==> src/rtl/keyboard_note_decoder.sv <==
// PS/2 set-2 scan-code receiver that maps 25 note keys to freq_id 0..24 with a new_f strobe.
// Optional odd-parity checking is enabled by defining PS2_PARITY_CHECK_EN.
module keyboard_note_decoder #(
    parameter int FILTER_LEN     = 8,
    parameter int TIMEOUT_CYCLES = 65000
) (
    input  logic       clock,
    input  logic       reset,
    input  logic       ps2_clk,
    input  logic       ps2_data,
    output logic [4:0] freq_id,
    output logic       new_f,
    output logic       key_held,
    output logic       parity_err
);

    // state     | meaning
    // ST_IDLE   | waiting for a start bit (data low on fall_e)
    // ST_DATA   | shifting in 8 data bits, LSB first
    // ST_PARITY | sampling the parity bit
    // ST_STOP   | sampling the stop bit, byte valid if high
    typedef enum logic [1:0] {
        ST_IDLE   = 2'd0,
        ST_DATA   = 2'd1,
        ST_PARITY = 2'd2,
        ST_STOP   = 2'd3
    } state_t;

    localparam int FW = (FILTER_LEN > 1) ? $clog2(FILTER_LEN) : 1;
    localparam int TW = $clog2(TIMEOUT_CYCLES + 1);
    localparam logic [FW-1:0] FLT_LOAD = FW'(FILTER_LEN - 1);
    localparam logic [TW-1:0] TMO_LOAD = TW'(TIMEOUT_CYCLES - 1);

    logic          clk_s1, clk_s2, dat_s1, dat_s2;
    logic          clk_f;
    logic [FW-1:0] flt_cnt;
    logic          fall_e;

    state_t        state, state_nx;
    logic [7:0]    shift;
    logic [2:0]    bit_cnt;
    logic [TW-1:0] tmo_cnt;
    logic          byte_valid;
    logic          ext_pend, break_pend;
    logic          map_hit;
    logic [4:0]    map_id;

    // The filtered level only flips after FILTER_LEN consecutive disagreeing samples.
    always_ff @(posedge clock) begin
        if (reset) begin
            clk_s1  <= 1'b1;
            clk_s2  <= 1'b1;
            dat_s1  <= 1'b1;
            dat_s2  <= 1'b1;
            clk_f   <= 1'b1;
            flt_cnt <= FLT_LOAD;
            fall_e  <= 1'b0;
        end else begin
            clk_s1 <= ps2_clk;
            clk_s2 <= clk_s1;
            dat_s1 <= ps2_data;
            dat_s2 <= dat_s1;
            fall_e <= 1'b0;
            if (clk_s2 == clk_f) begin
                flt_cnt <= FLT_LOAD;
            end else if (flt_cnt == '0) begin
                clk_f   <= clk_s2;
                flt_cnt <= FLT_LOAD;
                fall_e  <= clk_f;
            end else begin
                flt_cnt <= flt_cnt - 1'b1;
            end
        end
    end

    always_ff @(posedge clock) begin
        if (reset) state <= ST_IDLE;
        else       state <= state_nx;
    end

    always_comb begin
        state_nx = state;
        if (fall_e) begin
            case (state)
                ST_IDLE:   if (!dat_s2) state_nx = ST_DATA;
                ST_DATA:   if (bit_cnt == 3'd7) state_nx = ST_PARITY;
                ST_PARITY: state_nx = ST_STOP;
                default:   state_nx = ST_IDLE;
            endcase
        end else if (state != ST_IDLE && tmo_cnt == '0) begin
            state_nx = ST_IDLE;
        end
    end

`ifdef PS2_PARITY_CHECK_EN
    logic par_bit;
    logic par_fail;
`endif

    always_ff @(posedge clock) begin
        if (reset) begin
            shift      <= '0;
            bit_cnt    <= '0;
            tmo_cnt    <= TMO_LOAD;
            byte_valid <= 1'b0;
`ifdef PS2_PARITY_CHECK_EN
            par_bit    <= 1'b0;
            par_fail   <= 1'b0;
`endif
        end else begin
            byte_valid <= 1'b0;
`ifdef PS2_PARITY_CHECK_EN
            par_fail   <= 1'b0;
`endif
            if (fall_e || state == ST_IDLE) tmo_cnt <= TMO_LOAD;
            else if (tmo_cnt != '0)         tmo_cnt <= tmo_cnt - 1'b1;
            if (fall_e) begin
                case (state)
                    ST_IDLE: bit_cnt <= '0;
                    ST_DATA: begin
                        shift   <= {dat_s2, shift[7:1]};
                        bit_cnt <= bit_cnt + 1'b1;
                    end
                    ST_PARITY: begin
`ifdef PS2_PARITY_CHECK_EN
                        par_bit <= dat_s2;
`endif
                    end
                    default: begin
`ifdef PS2_PARITY_CHECK_EN
                        if (dat_s2) begin
                            if (^{shift, par_bit}) byte_valid <= 1'b1;
                            else                   par_fail   <= 1'b1;
                        end
`else
                        byte_valid <= dat_s2;
`endif
                    end
                endcase
            end
        end
    end

`ifdef PS2_PARITY_CHECK_EN
    always_ff @(posedge clock) begin
        if (reset) parity_err <= 1'b0;
        else       parity_err <= par_fail;
    end
`else
    assign parity_err = 1'b0;
`endif

    always_comb begin
        map_hit = 1'b1;
        map_id  = 5'd0;
        case (shift)
            8'h1A: map_id = 5'd0;
            8'h1B: map_id = 5'd1;
            8'h22: map_id = 5'd2;
            8'h23: map_id = 5'd3;
            8'h21: map_id = 5'd4;
            8'h2A: map_id = 5'd5;
            8'h34: map_id = 5'd6;
            8'h32: map_id = 5'd7;
            8'h33: map_id = 5'd8;
            8'h31: map_id = 5'd9;
            8'h3B: map_id = 5'd10;
            8'h3A: map_id = 5'd11;
            8'h15: map_id = 5'd12;
            8'h1E: map_id = 5'd13;
            8'h1D: map_id = 5'd14;
            8'h26: map_id = 5'd15;
            8'h24: map_id = 5'd16;
            8'h2D: map_id = 5'd17;
            8'h2E: map_id = 5'd18;
            8'h2C: map_id = 5'd19;
            8'h36: map_id = 5'd20;
            8'h35: map_id = 5'd21;
            8'h3D: map_id = 5'd22;
            8'h3C: map_id = 5'd23;
            8'h43: map_id = 5'd24;
            default: map_hit = 1'b0;
        endcase
    end

    // Extended (E0-prefixed) codes are swallowed so arrow/nav keys never play notes.
    always_ff @(posedge clock) begin
        if (reset) begin
            freq_id    <= '0;
            new_f      <= 1'b0;
            key_held   <= 1'b0;
            ext_pend   <= 1'b0;
            break_pend <= 1'b0;
        end else begin
            new_f <= 1'b0;
            if (byte_valid) begin
                if (shift == 8'hE0) begin
                    ext_pend   <= 1'b1;
                    break_pend <= 1'b0;
                end else if (shift == 8'hF0) begin
                    break_pend <= 1'b1;
                end else begin
                    break_pend <= 1'b0;
                    if (ext_pend) begin
                        ext_pend <= 1'b0;
                    end else if (map_hit) begin
                        if (!break_pend) begin
                            if (!(key_held && map_id == freq_id)) begin
                                freq_id  <= map_id;
                                key_held <= 1'b1;
                                new_f    <= 1'b1;
                            end
                        end else if (map_id == freq_id) begin
                            key_held <= 1'b0;
                        end
                    end
                end
            end
        end
    end

endmodule
==> config.mk <==
export PLATFORM = asap7
export DESIGN_NAME = keyboard_note_decoder
export DESIGN_NICKNAME = d
export VERILOG_FILES = /design/src/rtl/keyboard_note_decoder.sv
export SDC_FILE = /design/constraint.sdc
export NUM_CORES = 1
export LEC_CHECK = 0
export BUFFER_PORTS_ARGS = -buffer_cell BUFx4_ASAP7_75t_R
export CAP_MARGIN = 5
export CORE_ASPECT_RATIO = 0.9
export CORE_UTILIZATION = 35
export CORNER = TC
export DETAILED_ROUTE_END_ITERATION = 8
export PLACE_DENSITY = 0.57
export SLEW_MARGIN = 20
export SYNTH_ARGS = -nofsm -noshare
export SYNTH_HDL_FRONTEND = slang
export SYNTH_SLANG_ARGS = --single-unit
==> constraint.sdc <==
# times in ps, capacitances in fF
create_clock -name clock -period 457 [get_ports clock]
set_input_delay 91.4 -clock clock [delete_from_list [all_inputs] [get_ports clock]]
set_output_delay 91.4 -clock clock [all_outputs]
set_load 5 [all_outputs]
==> results of run 1 <==
## worst max-delay path, stage by stage (launching register included)
cell	delay (ps)
DFFHQNx1_ASAP7_75t_R	84
NOR2x1_ASAP7_75t_R	41
AND4x1_ASAP7_75t_R	34
OA21x2_ASAP7_75t_R	26
OR5x2_ASAP7_75t_R	63
XNOR2x1_ASAP7_75t_R	20
AND5x2_ASAP7_75t_R	45
AO21x2_ASAP7_75t_R	36
AO21x1_ASAP7_75t_R	21
## worst min path at each step
| stage | startpoint | endpoint | cells past startpoint |
|---|---|---|---|
| after floorplan | clk_s1 | clk_s2 | 1 |
| after detailed placement | clk_s1 | clk_s2 | 1 |
| after global placement | clk_s1 | clk_s2 | 1 |
| after CTS | clk_s1 | clk_s2 | 1 |
| after global routing | clk_s1 | clk_s2 | 1 |
| final | clk_s1 | clk_s2 | 1 |
## registers in the layout, indices dropped and copies added, names as in the netlist
register    flops
bit_cnt         3
byte_valid      1
flt_cnt         3
freq_id         5
clk_s1          1
dat_s2          1
break_pend      1
clk_f           1
key_held        1
state           2
ext_pend        1
new_f           1
tmo_cnt        16
fall_e          1
dat_s1          1
shift           8
clk_s2          1
## logic make-up after synthesis
| family | count (synthesis) |
|---|---|
| AOI/OAI and AO/OA | 64 |
| buffers and inverters | 41 |
| and+or+nand+nor | 127 |
| xor gates and xnor gates | 18 |
| other | 1 |
| DFF | 48 |
## power groups by stage
stage	Clock [mW]	Sequential [mW]	Combinational [mW]
2_1_floorplan	0	0.129	0.00289
3_3_place_gp	0	0.129	0.00346
3_5_place_dp	0	0.129	0.00350
4_1_cts	0.0702	0.124	0.00351
5_1_grt	0.0732	0.124	0.00368
6_report	0.0677	0.124	0.00344
## Yosys cell counts, types with 2 or more instances
cell type / instances / area (um2)
INVx1_ASAP7_75t_R: 27 / 1.181
AND5x1_ASAP7_75t_R: 8 / 0.9331
OR5x2_ASAP7_75t_R: 2 / 0.2624
OR5x1_ASAP7_75t_R: 5 / 0.5832
AOI211x1_ASAP7_75t_R: 5 / 0.8748
AO21x1_ASAP7_75t_R: 15 / 1.312
AOI21x1_ASAP7_75t_R: 9 / 1.050
AND3x1_ASAP7_75t_R: 14 / 1.225
AOI221x1_ASAP7_75t_R: 3 / 0.6124
AO31x2_ASAP7_75t_R: 2 / 0.4666
NOR2x1_ASAP7_75t_R: 9 / 0.7873
OR4x1_ASAP7_75t_R: 7 / 0.7144
BUFx2_ASAP7_75t_R: 7 / 0.5103
AND2x2_ASAP7_75t_R: 14 / 1.225
BUFx3_ASAP7_75t_R: 2 / 0.1750
AND4x2_ASAP7_75t_R: 2 / 0.2333
XNOR2x2_ASAP7_75t_R: 9 / 1.443
OA211x2_ASAP7_75t_R: 13 / 1.516
AND5x2_ASAP7_75t_R: 2 / 0.5832
XOR2x2_ASAP7_75t_R: 7 / 1.123
AND4x1_ASAP7_75t_R: 11 / 1.123
DFFHQNx1_ASAP7_75t_R: 48 / 14.00
OR3x1_ASAP7_75t_R: 16 / 1.400
XNOR2x1_ASAP7_75t_R: 2 / 0.3499
NAND2x1_ASAP7_75t_R: 29 / 2.537
OA21x2_ASAP7_75t_R: 7 / 0.7144
OAI21x1_ASAP7_75t_R: 4 / 0.4666
OR2x2_ASAP7_75t_R: 3 / 0.2624
## cell usage in the layout (no fill, tap or decap), types with 2 or more instances in the layout
cell type and n:
AOI21x1_ASAP7_75t_R 9, XNOR2x2_ASAP7_75t_R 9, AND4x2_ASAP7_75t_R 2, AO31x2_ASAP7_75t_R 2, AND4x1_ASAP7_75t_R 11, OAI21x1_ASAP7_75t_R 4, DFFHQNx1_ASAP7_75t_R 48, BUFx3_ASAP7_75t_R 5
AND3x1_ASAP7_75t_R 14, OR5x2_ASAP7_75t_R 2, XOR2x2_ASAP7_75t_R 7, NAND2x1_ASAP7_75t_R 29, AO21x1_ASAP7_75t_R 15, INVx3_ASAP7_75t_R 2, AOI211x1_ASAP7_75t_R 5, NOR2x1_ASAP7_75t_R 9
AND2x2_ASAP7_75t_R 14, BUFx4_ASAP7_75t_R 15, OR5x1_ASAP7_75t_R 5, AND5x1_ASAP7_75t_R 8, OR4x1_ASAP7_75t_R 7, AND5x2_ASAP7_75t_R 2, INVx1_ASAP7_75t_R 27, OA21x2_ASAP7_75t_R 7
XNOR2x1_ASAP7_75t_R 2, OA211x2_ASAP7_75t_R 13, OR3x1_ASAP7_75t_R 16, OR2x2_ASAP7_75t_R 3, AOI221x1_ASAP7_75t_R 3
## routing by layer
layer | part of all wire, % | up-vias | track usage [%]
M1 | - | 1089 | -
M2 | 44 | 1414 | 12.93
M3 | 48 | 105 | 9.878
M4 | 6.2 | 13 | 1.519
M5 | 1.5 | 0 | 1.153
M6 | 0 | 0 | 0
M7 | 0 | - | 0
## layout make-up
cell class | instances | area share, %
tie | 1 | 0.1011
multi-input combinational | 209 | 54.06
timing repair buffer | 15 | 3.370
clock inverter | 3 | 1.079
clock buffer | 5 | 1.180
sequential | 48 | 32.36
inverter | 28 | 2.865
tap | 74 | 4.988
==> results_dict.tcl, run 1 <==
set metrics [dict create \
    outcome "finished, final reports clean" \
    simple_gate_share_of_the_synthesized_area_pct 31.47 \
    rsz0062_at_grt "no" \
    buffer_ports.inserted 10 \
    adder_and_majority_cell_fraction_of_the_synthesized_area_pct 0 \
    drt-pass1-iter-count 3 \
    clkPwrFrac_pct 34.7 \
    asyncSetResetFlopFracSynth_pct 0 \
    cp_max_fo 8 \
    synth_compound_area_share_pct 19.73 \
    final-hold-violation-count 0 \
    clockRootBuffer "BUFx4_ASAP7_75t_R" \
    place_hpwl_um 484.8 \
    drt_first_iter_violations 59 \
    worst-slew-pin-transition_ps 113.8 \
    cts_tree "done" \
    core_um2 112.2 \
    syn_std_cell_area_um2 39.98 \
    filler_cell_count 532 \
    detail_route.vias_per_cell 6.843 \
    whs_ps 45.03 \
    power_density_nw_per_um2 4509 \
    worstSetupStartpointType "flop" \
    grt_first_pass_wirelength_um 1132 \
    finalCritPeriodShare_pct 83.69 \
    chipWidth_um 13.27 \
    cp_data_arrival_time_ps 431 \
    design.die.area_um2 161.0 \
    grt_pass1_vias 2473 \
    nets 312 \
    grt_overflow_total 0 \
    cts-root-to-sink-buffers 2 \
    postRouteAntennaNets 0 \
    route.detailed.drc 0 \
    cts_max_level 2 \
    ff2ff_path_depth 8 \
    start_util_pct 35.63 \
    crit-reg2reg-launch "shift[5]" \
    setup.worst_path.end "freq_id[3]" \
    clk-insertion-delay-late_ps 60 \
    worst_slack_ps 74.54 \
    clk_pin_slew_worst_paths_ps 29 \
    route.m3.wl_um 320 \
    setup_viol_count_final 0 \
    post_route_cells_drive_above_1_share_pct 29.45 \
    dp_cells 375 \
    ys_dominant_reg_cell "DFFHQNx1_ASAP7_75t_R" \
    placed_area_um2 42.28 \
    synth.ff_latch_count 48 \
    max-vdd-ir-drop_mv 1.866 \
    finalMaxSlewViolations 0 \
    cts_num_sinks 48 \
    synth_seq_area_share_pct 35.01 \
    timing.setup.tns_ps 0 \
    cts_repair_resize_count 0 \
    worst_hold_class "reg2reg" \
    multi_input_comb_area_um2 23.39 \
    fin_skew_ps 4.557 \
    design.portCount 12 \
    wl_per_cell_um 1.739 \
    wl_um 666 \
    pwr-share-seq_pct 63.5 \
    rows 37 \
    gp_routability_congestion 0.5706 \
    timing.critical_path.required_ps 505 \
    non_filler_instances 383 \
    diodes 0 \
    finalWorstPathRequiredPeriod_ps 382.5 \
    dieHeight_um 12.14 \
    layout.core_utilization_pct 38.55 \
    cts_hold_repair.buffers 0 \
    timing.max_slew.rel_slack_pct 64.44 \
    critical_path.reg2reg.endpoint "freq_id[3]" \
    vias 2621 \
    flow.area_growth_from_synthesis_pct 8.207 \
    pre_cts_ws_ps 75.57 \
    grt.total_usage_pct 5.220 \
    postCtsSetupRepairBufs 0 \
    synth.distinct_cells 45 \
    p_leak_nw 40.92 \
    sw_frac_of_total_pct 24.00 \
    critical_path.startpoint "shift[5]" \
    synth_warnings 1 \
    flop_to_flop_setup_slack_ps 75 \
    synth_xor_area_share_pct 7.294 \
    crit_type "reg2reg" \
    m4_wirelength_um 41 \
    wl_m2_um 293 \
    syn_nets 303 \
    ff_latch_area_um2 14.00 \
    synth.avg_cell_area_um2 0.1337 \
    total_power_mw 0.1951 \
    cell_internal_pwr_mw 0.1482 \
    critPathCaptureType "flop" \
    cts_inserted_buffers 5 \
    dominant_combinational_cell_family_by_area_after_synthesis "simple AND/OR/NAND/NOR gates" \
    combinational_cell_fraction_of_total_power_pct 1.8 \
    achievable-frequency_ghz 2.615 \
    p_switching_mw 0.04681 \
    grt_start_max_net_pins 21 \
    synthCells 299 \
    fin_area_um2 43.26 \
    max-cap-violations 0 \
]
No activity file was read; power rests on OpenSTA's default activity.
==> inputs of run 2 (changes only) <==
==> constraint.sdc (replaced) <==
# times in ps, capacitances in fF
create_clock -name clock -period 370 [get_ports clock]
set_input_delay 74 -clock clock [delete_from_list [all_inputs] [get_ports clock]]
set_output_delay 74 -clock clock [all_outputs]
set_load 5 [all_outputs]
==> run 2 against run 1 <==
  * Clock skew decreased by 0.16 ps
  * Cell count increased by 4.4%
  * Via count is 3.9% higher
  * Sequential power grew 23%
  * Die area unchanged
  * First-iteration DRC count grew 56%
  * Highest routed layer unchanged
  * Critical path depth up 2
==> results_dict.tcl, run 2 (synthesis results as in run 1) <==
set metrics [dict create \
    outcome "finished, final reports clean" \
    nets 329 \
    drt_first_iter_violations 92 \
    place_hpwl_um 493.2 \
    critPathCaptureType "flop" \
    grt_first_pass_wirelength_um 1114 \
    ff_latch_area_um2 14.00 \
    clk-insertion-delay-late_ps 59 \
    vias 2723 \
    grt_start_max_net_pins 21 \
    cp_data_arrival_time_ps 405 \
    final-hold-violation-count 0 \
    finalMaxSlewViolations 0 \
    core_um2 112.2 \
    gp_routability_congestion 0.5683 \
    cts_num_sinks 48 \
    worst_hold_class "in2reg" \
    layout.core_utilization_pct 40.09 \
    pwr-share-seq_pct 59.2 \
    finalCritPeriodShare_pct 97.72 \
    worstSetupStartpointType "flop" \
    p_leak_nw 45.49 \
    fin_skew_ps 4.395 \
    cts_inserted_buffers 5 \
    grt_pass1_vias 2486 \
    diodes 0 \
    wl_per_cell_um 1.693 \
    drt-pass1-iter-count 3 \
    cp_max_fo 6 \
    postRouteAntennaNets 0 \
    filler_cell_count 544 \
    buffer_ports.inserted 10 \
    clockRootBuffer "BUFx4_ASAP7_75t_R" \
    grt.total_usage_pct 5.201 \
    detail_route.vias_per_cell 6.808 \
    route.detailed.drc 0 \
    worst_slack_ps 8.453 \
    chipWidth_um 13.27 \
    mostFrequentLayoutCells "DFFHQNx1_ASAP7_75t_R, NAND2x1_ASAP7_75t_R, INVx1_ASAP7_75t_R" \
    mostFrequentLayoutCell "DFFHQNx1_ASAP7_75t_R" \
    total_power_mw 0.2587 \
    rows 37 \
    power_density_nw_per_um2 5752 \
    setup_viol_count_final 0 \
    cell_internal_pwr_mw 0.2031 \
    dp_cells 387 \
    worst-slew-pin-transition_ps 113.0 \
    multi_input_comb_area_um2 23.39 \
    wl_um 677 \
    cts_max_level 2 \
    sw_frac_of_total_pct 21.49 \
    non_filler_instances 400 \
    dieHeight_um 12.14 \
    clk_pin_slew_worst_paths_ps 28 \
    timing.critical_path.required_ps 414 \
    reg_with_most_ffs "tmo_cnt" \
    clkPwrFrac_pct 39.2 \
    reg_top3 "tmo_cnt: 16 flops, shift: 8 flops, freq_id: 5 flops" \
    max-vdd-ir-drop_mv 2.059 \
    timing.max_slew.rel_slack_pct 64.67 \
    p_switching_mw 0.05560 \
    post_route_cells_drive_above_1_share_pct 33.44 \
    flow.area_growth_from_synthesis_pct 12.51 \
    design.portCount 12 \
    grt_overflow_total 0 \
    cts_tree "done" \
    start_util_pct 35.63 \
    achievable-frequency_ghz 2.766 \
    cts-root-to-sink-buffers 2 \
    max-cap-violations 0 \
    combinational_cell_fraction_of_total_power_pct 1.6 \
    design.die.area_um2 161.0 \
    crit_type "reg2reg" \
    finalWorstPathRequiredPeriod_ps 361.5 \
    max_ffs_per_register 16 \
    pre_cts_ws_ps 6.741 \
]
run 2: per-layer routing:
metal	vias to the layer above	global-route usage (%)	wire length, um
M3	89	9.764	320
M1	1124	-	-
M6	0	0	0
M5	0	1.153	10
M4	12	1.593	41
M7	-	0	0
M2	1498	12.90	304
run 2: metrics by stage:
step | hold slack (ps) | area, um2 | setup TNS (ps)
CTS | 40.84 | 44.47 | 0
global placement | 46.16 | 43.45 | 0
finish | 41.02 | 44.98 | 0
detailed placement | 46.02 | 43.45 | 0
global route | 38.56 | 44.98 | -0.7168
floorplan | 45.68 | 39.98 | 0
run 2: repair_timing:
action | in CTS | in global routing
hold buffers | 0 | 0
hold endpoints to repair | 0 | 0
resized for setup | 0 | 1
setup buffers | 0 | 5
endpoints found under the setup margin | 0 | 5
run 2: worst max-delay path, stage by stage, from the launching register on:
cell and delay [ps]:
DFFHQNx1_ASAP7_75t_R 75, BUFx3_ASAP7_75t_R 35, BUFx3_ASAP7_75t_R 20, NAND2x1_ASAP7_75t_R 16
OR3x1_ASAP7_75t_R 20, AO31x2_ASAP7_75t_R 21, AND4x1_ASAP7_75t_R 36, XNOR2x2_ASAP7_75t_R 39
AND2x2_ASAP7_75t_R 26, AO21x2_ASAP7_75t_R 36, AOI221x1_ASAP7_75t_R 20
run 2: power by group through the flow:
stage | Sequential (mW) | Combinational, mW | Clock (mW)
after floorplan | 0.160 | 0.00357 | 0
after global placement | 0.160 | 0.00428 | 0
after detailed placement | 0.160 | 0.00431 | 0
after CTS | 0.153 | 0.00431 | 0.104
after global routing | 0.153 | 0.00456 | 0.109
final | 0.153 | 0.00424 | 0.101
run 2: final cells by class:
| cell class | count | area share [%] |
|---|---|---|
| multi-input combinational | 209 | 51.99 |
| sequential | 48 | 31.12 |
| timing repair buffer | 32 | 6.937 |
| tap | 74 | 4.797 |
| inverter | 28 | 2.788 |
| clock buffer | 7 | 2.042 |
| clock inverter | 1 | 0.2269 |
| tie | 1 | 0.09724 |
run 2: worst paths after layout:
path	startpoint	cells past startpoint	to	slack, ps
worst min-delay path	ps2_clk	2	clk_s1	41
worst max register to register	shift[2]	10	freq_id[1]	8
worst min register to register	clk_s1	1	clk_s2	45
worst max-delay path	shift[2]	10	freq_id[1]	8
